===== config.mk =====
export PLATFORM = ihp-sg13g2
export DESIGN_NAME = core_boot_sequencer
export DESIGN_NICKNAME = d
export VERILOG_FILES = /design/src/rtl/core_boot_sequencer.sv
export SDC_FILE = /design/constraint.sdc
export NUM_CORES = 1
export LEC_CHECK = 0
export BUFFER_PORTS_ARGS = -buffer_cell sg13g2_buf_4
export CAP_MARGIN = 15
export CORE_ASPECT_RATIO = 1.5
export CORE_MARGIN = 18
export CORE_UTILIZATION = 40
export DETAILED_ROUTE_END_ITERATION = 10
export PLACE_DENSITY = 0.66
export SYNTH_ARGS = -nofsm -noshare
export SYNTH_HDL_FRONTEND = slang
export SYNTH_SLANG_ARGS = --single-unit

===== constraint.sdc =====
create_clock -name aclk -period 1.2 [get_ports aclk]
set_input_delay 0.24 -clock aclk [delete_from_list [all_inputs] [get_ports aclk]]
set_output_delay 0.24 -clock aclk [all_outputs]
set_load 0.1 [all_outputs]

===== src/rtl/core_boot_sequencer.sv =====
// Core boot sequencer: on a start edge, latch the boot address, hold the core in reset,
// release it, enable fetch, and track completion, watchdog expiry and run length.
module core_boot_sequencer #(
  parameter int                    ADDR_WIDTH        = 64,
  parameter int                    RST_HOLD_CYCLES   = 16,
  parameter int                    TIMEOUT_CYCLES    = 0,
  parameter int                    CNT_WIDTH         = 32,
  parameter logic [ADDR_WIDTH-1:0] DEFAULT_BOOT_ADDR = '0
) (
  input  logic                  aclk,
  input  logic                  areset,
  input  logic                  start_i,
  input  logic [ADDR_WIDTH-1:0] boot_addr_i,
  input  logic                  core_done_i,
  output logic                  core_rst_o,
  output logic                  core_fetch_en_o,
  output logic [ADDR_WIDTH-1:0] core_boot_addr_o,
  output logic                  busy_o,
  output logic                  done_o,
  output logic                  timeout_o,
  output logic [CNT_WIDTH-1:0]  cycle_count_o
);

  localparam int HOLD_W = $clog2(RST_HOLD_CYCLES + 1);
  localparam logic [HOLD_W-1:0]    HOLD_LAST = HOLD_W'(RST_HOLD_CYCLES - 1);
  localparam logic [CNT_WIDTH-1:0] TO_LAST   = CNT_WIDTH'(TIMEOUT_CYCLES - 1);
  localparam bit                   WDOG_EN   = (TIMEOUT_CYCLES != 0);

  typedef enum logic [2:0] {
    IDLE,
    RESET_HOLD,
    RUN,
    DONE,
    TIMEOUT
  } state_t;

  state_t            state;
  logic              start_q;
  logic [HOLD_W-1:0] hold_cnt;
  logic              launch;

  // start_q clears on reset, so a start already high right after reset is a fresh edge
  assign launch = start_i & ~start_q;

  always_ff @(posedge aclk) begin
    if (areset) begin
      state            <= IDLE;
      start_q          <= 1'b0;
      hold_cnt         <= '0;
      core_rst_o       <= 1'b1;
      core_fetch_en_o  <= 1'b0;
      core_boot_addr_o <= DEFAULT_BOOT_ADDR;
      busy_o           <= 1'b0;
      done_o           <= 1'b0;
      timeout_o        <= 1'b0;
      cycle_count_o    <= '0;
    end else begin
      start_q <= start_i;
      case (state)
        IDLE, DONE, TIMEOUT: begin
          if (launch) begin
            state            <= RESET_HOLD;
            core_boot_addr_o <= boot_addr_i;
            hold_cnt         <= '0;
            cycle_count_o    <= '0;
            done_o           <= 1'b0;
            timeout_o        <= 1'b0;
            busy_o           <= 1'b1;
            core_rst_o       <= 1'b1;
            core_fetch_en_o  <= 1'b0;
          end
        end
        RESET_HOLD: begin
          if (hold_cnt == HOLD_LAST) begin
            state      <= RUN;
            core_rst_o <= 1'b0;
          end else begin
            hold_cnt <= hold_cnt + 1'b1;
          end
        end
        RUN: begin
          if (cycle_count_o != '1) begin
            cycle_count_o <= cycle_count_o + 1'b1;
          end
          // Completion takes priority over a watchdog expiry in the same cycle
          if (core_done_i) begin
            state           <= DONE;
            done_o          <= 1'b1;
            busy_o          <= 1'b0;
            core_rst_o      <= 1'b1;
            core_fetch_en_o <= 1'b0;
          end else if (WDOG_EN && cycle_count_o == TO_LAST) begin
            state           <= TIMEOUT;
            timeout_o       <= 1'b1;
            busy_o          <= 1'b0;
            core_rst_o      <= 1'b1;
            core_fetch_en_o <= 1'b0;
          end else begin
            core_fetch_en_o <= 1'b1;
          end
        end
        default: state <= IDLE;
      endcase
    end
  end

endmodule

==> impl_metrics.ini, run 1 <==
[placement]
pre_cts_ws_ps = -124.7
io_buffers = 167
hpwl_mm = 20.92
dpl.cell_count = 995
gp_congestion = 0.5738
place_area_mm2 = 0.01401

[pwr]
irDropWorstVdd_uv = 10790
p_per_area_mw_per_mm2 = 692.0
power_w = 0.01054
power.leakage_nw = 712.0

[sta]
period_minus_slack_ps = 1279
hold_violations = 0
finalCritPeriodShare = 1.066
rsz0062_at_grt = true
fmax_ghz = 0.7816
tightestPinTransition_ps = 203.3
maxSlewViolCount = 0
setup_viol = 30
timing.final.ws_setup_ps = -79.44
skew_ps = 2.984
relSlewSlack = 0.9189
fanout_violations = 1

[drt]
wl_per_cell_um = 24.46
wl_metal2_mm = 14.10
drcViolationCount = 0
ant_nets = 0
viasPerCell = 5.467
wl_mm = 25.49
dr.pass1.iters = 5
drt_iter0_drc = 397
dr_wl_metal3_mm = 10.05
vias = 5697
wl_metal4_mm = 1.293

[global_route]
grt_pass1_vias = 5720
antenna_found_initial = 0
grt_pass1_wl_mm = 39.26
track_usage = 0.08934
grt_start_max_net_pins = 17
overflow = 0

[synthesis]
ys.flop_type = dfrbpq_1
ys_top_cells_by_area = dfrbpq_1 52%, nand2_1 11%, a21oi_1 7.9%, buf_1 3.1%, o21ai_1 2.9%
synthMuxAreaShare = 0.007131
ys_types = 33
syn_avg_cell_area_um2 = 15.75
ys_seq_area_frac = 0.5199
yosys.area.top_type = dfrbpq_1
yosysWarnings = 1
yosysTopAreaCellShare = 0.5199
syn-cell-area_mm2 = 0.01018
synth-seq-cells = 108
yosys.area_share.simple = 0.2640
synth_comb_area_leader = simple AND/OR/NAND/NOR gates
synth_compound_area_frac = 0.1310
yosys.area_share.xor_xnor = 0.005705
netlist_instances = 646

[worst_setup_path]
cp_slowest_stage_delay_ps = 220
critPathSlowestCell = and4_2
critPathMaxFanout = 8
start_kind = flip-flop
required_ps = 1370
worstPathCellList = and4_2 > and4_2 > buf_1 > and4_2 > buf_8 > o21ai_1 > a21oi_1
crit_top_cell = and4_2
crit_path_end_kind = flip-flop
crit_arrival_ps = 1440
critical_path_class = flip-flop to flip-flop

[clock_network]
cts-root-buf = buf_8
cts_htree_levels = 4
numClockSinks = 108
cts_hold_buf = 0
cts_max_path_buffers = 2
clkTransAtPathRegs_ps = 30
cts_tree = done
clk_latency_ps = 290
numCtsBuffers = 17

[floorplan]
io_pins = 169
well_tap_count = 0
die-area_mm2 = 0.03846
die_w_um = 166.2
fp-row-count = 51
dieHeight_um = 231.4
initial_core_util = 0.4073
fp.coreArea_mm2 = 0.02498

[final_layout]
nNetsFinal = 1097
final_layout_size_suffix_gt1_frac = 0.2735
insertedDiodeCount = 0
stdcell_count = 1042
fin_area_mm2 = 0.01524
final_util = 0.6099
fill_cells = 1348
area_growth_pct = 49.72

[outcome]
violations = max-fanout violations, negative setup slack
status = finished with violations

[job]
cap_violations = 0

[hold_path]
hp-class = input pin to flip-flop
-- cell type report --
| cell class | instances | area [um2] | area share |
|---|---|---|---|
| multi-input combinational | 451 | 4286 | 0.2813 |
| clock inverter | 4 | 21.77 | 0.001429 |
| sequential | 108 | 5345 | 0.3508 |
| tie | 109 | 791.1 | 0.05192 |
| inverter | 21 | 114.3 | 0.007502 |
| clock buffer | 28 | 829.2 | 0.05442 |
| timing repair buffer | 321 | 3850 | 0.2527 |
-- critical path, delay by kind of cell (launching register included) --
family          cells  cell delay [ps]
compound gates      2              150
buf+inv             2              180
flops               1              180
simple gates        3              630
-- cells in the final DEF (no fill, tap or decap), types with 11 or more instances in the layout --
cell type	count
a221oi_1	12
buf_16	16
buf_2	27
nand4_1	22
and4_1	11
nand2b_1	20
nand2_1	148
tiehi	108
dfrbpq_1	78
inv_1	25
o21ai_1	32
a21oi_1	87
buf_4	178
dfrbpq_2	30
nor2_1	15
nand3_1	24
buf_8	12
buf_1	116
-- flip-flops by register name, indices dropped and copies added (netlist names) --
name and cells:
busy_o 1, state 2, core_rst_o 1, hold_cnt 5, cycle_count_o 32, core_fetch_en_o 1, start_q 1, core_boot_addr_o 64
done_o 1
-- synth_stat cells, types with 3 or more instances --
cell,n
nand2_1,149
dfrbpq_1,108
a21oi_1,89
buf_1,44
o21ai_1,32
nand3_1,24
nand4_1,22
inv_1,21
nand2b_1,20
nor3_1,17
nor2_1,15
and4_1,14
buf_2,13
a221oi_1,12
and2_1,10
or4_1,9
nor2b_1,8
nor4_1,8
and3_1,5
a21o_1,4
buf_8,4
mux2_1,4
xnor2_1,3
-- per-stage QoR --
step	TNS [ps]	hold WS [ps]
floorplan	-8281	260.2
global placement	-1723	274.1
detailed placement	-3055	279.1
CTS	-1347	88.01
global route	-3432	81.41
finish	-1242	104.1
-- repair_timing --
action,in CTS,in global routing
endpoints found under the hold margin,0,0
setup buffers,8,8
resized for setup,26,22
cloned,0,0
pin swaps,25,24
endpoints found under the setup margin,60,99
-- layer usage --
layer / vias up / part of all wire / global-route usage
Metal5: - / 0.0020 / 0
Metal2: 2505 / 0.55 / 0.2462
Metal1: 2969 / - / -
Metal3: 215 / 0.39 / 0.1250
Metal4: 8 / 0.051 / 0.001172
-- worst paths after layout --
| path | end | start | depth (start not counted) | slack, ps |
|---|---|---|---|---|
| worst min register to register | hold_cnt[4] | hold_cnt[4] | 1 | 290 |
| worst max register to register | cycle_count_o[29] | cycle_count_o[3] | 7 | -80 |
| worst min-delay path | start_q | start_i | 2 | 100 |
| worst max-delay path | cycle_count_o[29] | cycle_count_o[3] | 7 | -80 |
-- where the power goes --
| group | internal, W | switching, W |
|---|---|---|
| Combinational | 0.000668 | 0.00141 |
| Sequential | 0.00520 | 0.0000928 |
| Clock | 0.00211 | 0.00106 |
-- cell families (layout without fill, tap and decap cells) --
group	Yosys count	in the layout
buffers and inverters	85	374
xor gates and xnor gates	4	4
DFF	108	108
muxes	4	4
and+or+nand+nor	305	305
AOI/OAI and AO/OA	138	138
other	2	109
(Power assumes the default switching activity.)
==> inputs of run 2 (changes only) <==
Settings changed: ABC_AREA set to 1, PLACE_DENSITY 0.66 to 0.68.
==> run 2 against run 1 <==
  * The run still ends with max-fanout violations, negative setup slack unresolved
  * Sequential share of layout area decreased by 1.1 points
  * First-iteration DRC count decreased by 48%
  * Utilization increased by 8.7 points
  * Die area decreased by 8.0%
  * Global-route usage decreased by 0.31 points
  * Non-clock buffer count increased by 13
  * Maximum frequency decreased by 43%
  * Flip-flop and latch count unchanged
  * Critical path type unchanged
  * Critical endpoint is now cycle_count_o[10]
==> impl_metrics.ini, run 2 <==
[job]
cap_violations = 0

[floorplan]
initial_core_util = 0.4104
die-area_mm2 = 0.03540
die_w_um = 159.7
fp.coreArea_mm2 = 0.02238
fp-row-count = 48
dieHeight_um = 221.6
io_pins = 169
well_tap_count = 0

[worst_setup_path]
crit_arrival_ps = 2410
reg2reg_from = cycle_count_o[2]
cp_slowest_stage_delay_ps = 190
startpoint = cycle_count_o[2]
critPathMaxFanout = 6
critical_path_buf_inv_count = 2
critPathSlowestCell = dfrbpq_2
worstPathCellList = nand3_1 > nor3_2 > nand4_1 > nor3_2 > nand4_1 > nor3_2 > nand4_1 > nor3_2 > nand4_1 > nor3_2 > nand4_1 > nand2_2 > buf_8 > buf_1 > nand2_2 > a21oi_2
rr_worst_depth = 16
crit_family = simple AND/OR/NAND/NOR gates
start_kind = flip-flop
crit_end = cycle_count_o[10]
r2r-end = cycle_count_o[10]
critical_path_class = flip-flop to flip-flop
r2r_setup_slack_ps = -1040
cp.depth = 16
crit_path_end_kind = flip-flop
required_ps = 1370

[final_layout]
layout_common_cells = 171 x buf_4, 127 x buf_1, 108 x tiehi
layout_commonest_cell = buf_4
stdcell_count = 1019
area_growth_pct = 69.70
regMostFlops = core_boot_addr_o
final_layout_size_suffix_gt1_frac = 0.3896
largest_reg_flops = 64
insertedDiodeCount = 0
nNetsFinal = 1075
final_util = 0.6965
fill_cells = 1002
reg_top3 = core_boot_addr_o: 64 flops, cycle_count_o: 32 flops, hold_cnt: 5 flops

[clock_network]
cts_tree = done
clk_latency_ps = 300
numClockSinks = 108
clkTransAtPathRegs_ps = 30
cts_htree_levels = 4
numCtsBuffers = 17
cts_max_path_buffers = 2
cts_hold_buf = 0
cts-root-buf = buf_8

[synthesis]
netlist_instances = 573
ys_seq_area_frac = 0.5759
yosysWarnings = 1
ys_top_cells_by_area = dfrbpq_1 58%, nand2_1 7.4%, o21ai_1 6.8%, inv_1 6.2%, a21oi_2 4.7%
syn_avg_cell_area_um2 = 16.03
synth.cells.most_frequent = 108 x dfrbpq_1, 105 x inv_1, 94 x nand2_1, 69 x o21ai_1, 32 x nand3_1
yosysTopAreaCellShare = 0.5759
synth-seq-cells = 108
ys.flop_type = dfrbpq_1
yosys.area.top_type = dfrbpq_1
syn-cell-area_mm2 = 0.009186
ys_types = 21
yosysMostFrequentCell = dfrbpq_1

[pwr]
irDropWorstVdd_uv = 18270
p_per_area_mw_per_mm2 = 1086
power_w = 0.01693
power.leakage_nw = 578.1

[hold_path]
hp-class = input pin to flip-flop

[global_route]
antenna_found_initial = 0
grt_pass1_wl_mm = 34.77
track_usage = 0.08624
grt_start_max_net_pins = 17
grt_pass1_vias = 5188
overflow = 0

[sta]
relSlewSlack = 0.8940
finalCritPeriodShare = 1.868
whs_ps = 98.62
fmax_ghz = 0.4460
skew_ps = 6.563
fanout_violations = 1
rsz0062_at_grt = true
hold_violations = 0
tightestPinTransition_ps = 265.8
maxSlewViolCount = 0
timing.final.ws_setup_ps = -1042
period_minus_slack_ps = 2242
setup_viol = 90

[drt]
ant_nets = 0
drt_iter0_drc = 205
drcViolationCount = 0
wl_mm = 22.25
vias = 4905
dr.pass1.iters = 4
viasPerCell = 4.814
wl_per_cell_um = 21.84

[outcome]
violations = max-fanout violations, negative setup slack
status = finished with violations

[placement]
io_buffers = 167
dpl.cell_count = 957
gp_congestion = 0.5816
hpwl_mm = 17.54
run 2: changes by cell type in the layout (fill, tap and decap cells not counted), moves of 24 or more:
cell      previous run  this run
dfrbpq_1            78       102
nand2_1            148        28
o21ai_1             32        69
inv_1               25       102
a21oi_1             87         8
dfrbpq_2            30         6
nand2_2              1        97
a21oi_2              2        32
run 2: through the flow:
step	setup WS [ps]	TNS, ps	instance area, um2
after floorplan	-1481	-48130	10120
after global placement	-972.7	-39820	13550
after detailed placement	-1066	-43960	13550
after CTS	-1049	-34450	15250
after global routing	-1254	-47430	15590
final	-1042	-35130	15590
run 2: metal layers:
layer | up-vias | wire length, um | global-route usage
Metal5 | - | 0 | 0
Metal4 | 0 | 553 | 0.002211
Metal3 | 85 | 9321 | 0.1262
Metal2 | 2161 | 12380 | 0.2303
Metal1 | 2659 | - | -
run 2: final cells by class:
type | count | area [um2] | area share
Sequential cell | 108 | 5302 | 0.3401
Timing Repair Buffer | 334 | 4670 | 0.2996
Multi-Input combinational cell | 332 | 3395 | 0.2178
Clock buffer | 27 | 821.9 | 0.05272
Tie cell | 109 | 791.1 | 0.05074
Inverter | 105 | 587.9 | 0.03771
Clock inverter | 4 | 21.77 | 0.001397
run 2: power breakdown:
| part | switching, W | internal [W] |
|---|---|---|
| clock network | 0.00106 | 0.00210 |
| logic | 0.00451 | 0.00295 |
| registers | 0.000310 | 0.00600 |
| total | 0.00587 | 0.0111 |
run 2: worst register-to-register path: stages (launching register included):
cell and delay, ps:
dfrbpq_2 190, nand3_1 110, nor3_2 100, nand4_1 170, nor3_2 120, nand4_1 190, nor3_2 120, nand4_1 150
nor3_2 130, nand4_1 170, nor3_2 110, nand4_1 150, nand2_2 90, buf_8 100, buf_1 100, nand2_2 60
a21oi_2 60
run 2: repair_timing:
item,CTS,global route
pin swaps,14,13
resized for setup,93,50
setup endpoints to repair,102,105
setup buffers,30,7
run 2: cell families (layout without fill, tap and decap cells):
kind of cell / count (synthesis) / count (layout) / synth area share
compound gates: 111 / 111 / 0.1284
buf+inv: 131 / 470 / 0.08809
flops: 108 / 108 / 0.5759
other cells: 2 / 109 / 0.001580
simple gates: 221 / 221 / 0.2060
run 2: worst min path at each step:
stage | from | endpoint | slack (ps) | cells after the start
after global placement | hold_cnt[4] | hold_cnt[4] | 270 | 2
after global routing | boot_addr_i[3] | core_boot_addr_o[3] | 80 | 3
after floorplan | hold_cnt[4] | hold_cnt[4] | 260 | 2
final | boot_addr_i[0] | core_boot_addr_o[0] | 100 | 3
after detailed placement | hold_cnt[4] | hold_cnt[4] | 270 | 2
after CTS | boot_addr_i[33] | core_boot_addr_o[33] | 80 | 3
==> inputs of run 3 (changes only) <==
Settings changed: CORE_MARGIN 18 to not set, PLACE_DENSITY 0.68 to 0.79.
==> run 3 against run 2 <==
  * The run still ends with max-fanout violations, negative setup slack unresolved
  * Clock skew shrank 2.2 ps
  * First-iteration DRC count grew 21%
  * Die area shrank 1.1%
  * Global-route usage shrank 0.19 points
  * Cell area shrank 0.23%
  * Critical path type unchanged
  * Critical endpoint is now cycle_count_o[9]
  * Highest routed layer unchanged
==> impl_metrics.ini, run 3 (synthesis results as in run 2) <==
[sta]
finalCritPeriodShare = 1.882
tightestPinTransition_ps = 267.0
relSlewSlack = 0.8935
setup_viol = 95
hold_violations = 0
maxSlewViolCount = 0
skew_ps = 4.386
rsz0062_at_grt = true
period_minus_slack_ps = 2258
fanout_violations = 1
fmax_ghz = 0.4428
timing.final.ws_setup_ps = -1058
tns_ps = -36500

[worst_setup_path]
r2r_setup_slack_ps = -1060
crit_family = simple AND/OR/NAND/NOR gates
crit_path_end_kind = flip-flop
worstPathCellList = nand3_1 > nor3_2 > nand4_1 > nor3_2 > nand4_1 > nor3_2 > nand4_1 > buf_2 > nor3_2 > nand4_1 > nor3_2 > nand4_1 > nand2_2 > buf_8 > buf_16 > nand2_2 > a21oi_2
cp_slowest_stage_delay_ps = 190
critical_path_class = flip-flop to flip-flop
rr_worst_depth = 17
critPathSlowestCell = dfrbpq_2
r2r-end = cycle_count_o[9]
crit_arrival_ps = 2420
startpoint = cycle_count_o[2]
reg2reg_from = cycle_count_o[2]
required_ps = 1360
start_kind = flip-flop
critical_path_buf_inv_count = 3
critPathMaxFanout = 8
cp.depth = 17

[pwr]
p_per_area_mw_per_mm2 = 1093
pwr-share-comb = 0.441
swShare = 0.3457
irDropWorstVdd_uv = 16490
clockPowerShare = 0.187
p_seq_frac = 0.371
switching_power_w = 0.005877
power.leakage_nw = 581.6
internal_power_w = 0.01112

[outcome]
violations = max-fanout violations, negative setup slack
status = finished with violations

[floorplan]
fp-row-count = 48
dieHeight_um = 220.6
fp.coreArea_mm2 = 0.02238
initial_core_util = 0.4104
die-area_mm2 = 0.03502
well_tap_count = 0
die_w_um = 158.7
io_pins = 169

[drt]
viasPerCell = 4.684
wl_mm = 22.19
dr.pass1.iters = 4
drcViolationCount = 0
drt_iter0_drc = 248
wl_per_cell_um = 21.88
ant_nets = 0
vias = 4750

[clock_network]
clkTransAtPathRegs_ps = 30
cts_htree_levels = 4
cts_hold_buf = 0
numClockSinks = 108
cts-root-buf = buf_8
cts_tree = done
numCtsBuffers = 17
clk_latency_ps = 290
cts_max_path_buffers = 2

[final_layout]
layout_commonest_cell = buf_4
area_growth_pct = 69.31
largest_reg_flops = 64
stdcell_count = 1014
regMostFlops = core_boot_addr_o
final_layout_size_suffix_gt1_frac = 0.3767
insertedDiodeCount = 0
layout_common_cells = 167 x buf_4, 126 x buf_1, 108 x tiehi
reg_top3 = core_boot_addr_o: 64 flops, cycle_count_o: 32 flops, hold_cnt: 5 flops
nNetsFinal = 1069

[placement]
hpwl_mm = 16.84
dpl.cell_count = 946
io_buffers = 167
gp_congestion = 0.5774
pre_cts_ws_ps = -1013

[job]
cap_violations = 0

[global_route]
grt_pass1_wl_mm = 33.80
antenna_found_initial = 0
grt_start_max_net_pins = 17
track_usage = 0.08430
overflow = 0
grt_pass1_vias = 4971

[hold_path]
hp-class = input pin to flip-flop
hold-path-endpoint = core_boot_addr_o[56]
hold_depth = 3
hp-start = boot_addr_i[56]
## run 3: cell count changes in the layout (fill, tap and decap cells not counted), moves of 4 or more
| cell | change |
|---|---|
| nand2_2 | -15 |
| buf_2 | -6 |
| buf_8 | +7 |
| nand2_1 | +15 |
| buf_4 | -4 |
## run 3: power by group through the flow
stage / registers, W / clock network, W / logic [W]
finish: 0.00631 / 0.00318 / 0.00750
global route: 0.00639 / 0.00338 / 0.00784
CTS: 0.00631 / 0.00325 / 0.00708
detailed placement: 0.00635 / 0 / 0.00593
global placement: 0.00632 / 0 / 0.00589
floorplan: 0.00881 / 0 / 0.00151
## run 3: worst max-delay path by stage
stage and endpoint:
2_1_floorplan cycle_count_o[27], 3_3_place_gp cycle_count_o[0], 3_5_place_dp cycle_count_o[1], 4_1_cts cycle_count_o[9]
5_1_grt cycle_count_o[9], 6_report cycle_count_o[9]
## run 3: cell type report
class,instances,area [um2]
sequential,108,5303
timing repair buffer,328,4663
inverter,105,593.3
fill,997,6829
clock buffer,28,829.2
tie,109,791.1
clock inverter,4,21.77
multi-input combinational,332,3351
## run 3: what timing repair did
action / in CTS / in global routing
setup buffers: 39 / 16
resized for setup: 89 / 52
endpoints found under the setup margin: 102 / 107
cloned: 0 / 0
pin swaps: 13 / 10
## run 3: worst reg2reg max path, stage delays in order (launching register included)
cell and delay [ps]:
dfrbpq_2 190, nand3_1 130, nor3_2 110, nand4_1 150, nor3_2 110, nand4_1 150, nor3_2 120, nand4_1 120
buf_2 110, nor3_2 90, nand4_1 150, nor3_2 120, nand4_1 180, nand2_2 110, buf_8 110, buf_16 80
nand2_2 50, a21oi_2 60
## run 3: metrics by stage
| stage | util | hold slack [ps] | power, W | cell area, um2 |
|---|---|---|---|---|
| floorplan | - | 257.5 | 0.01032 | 10120 |
| CTS | 0.6818 | 79.58 | 0.01664 | 15260 |
| global placement | 0.5995 | 279.4 | 0.01222 | 13420 |
| global route | 0.6949 | 54.61 | 0.01761 | 15550 |
| finish | 0.6949 | 102.8 | 0.01700 | 15550 |
| detailed placement | 0.5995 | 289.9 | 0.01228 | 13420 |
## run 3: per-layer routing
layer / wire [um] / track usage / vias up
Metal1: - / - / 2652
Metal2: 12010 / 0.2206 / 2007
Metal3: 9583 / 0.1284 / 91
Metal4: 595 / 0 / 0
Metal5: 0 / 0 / -
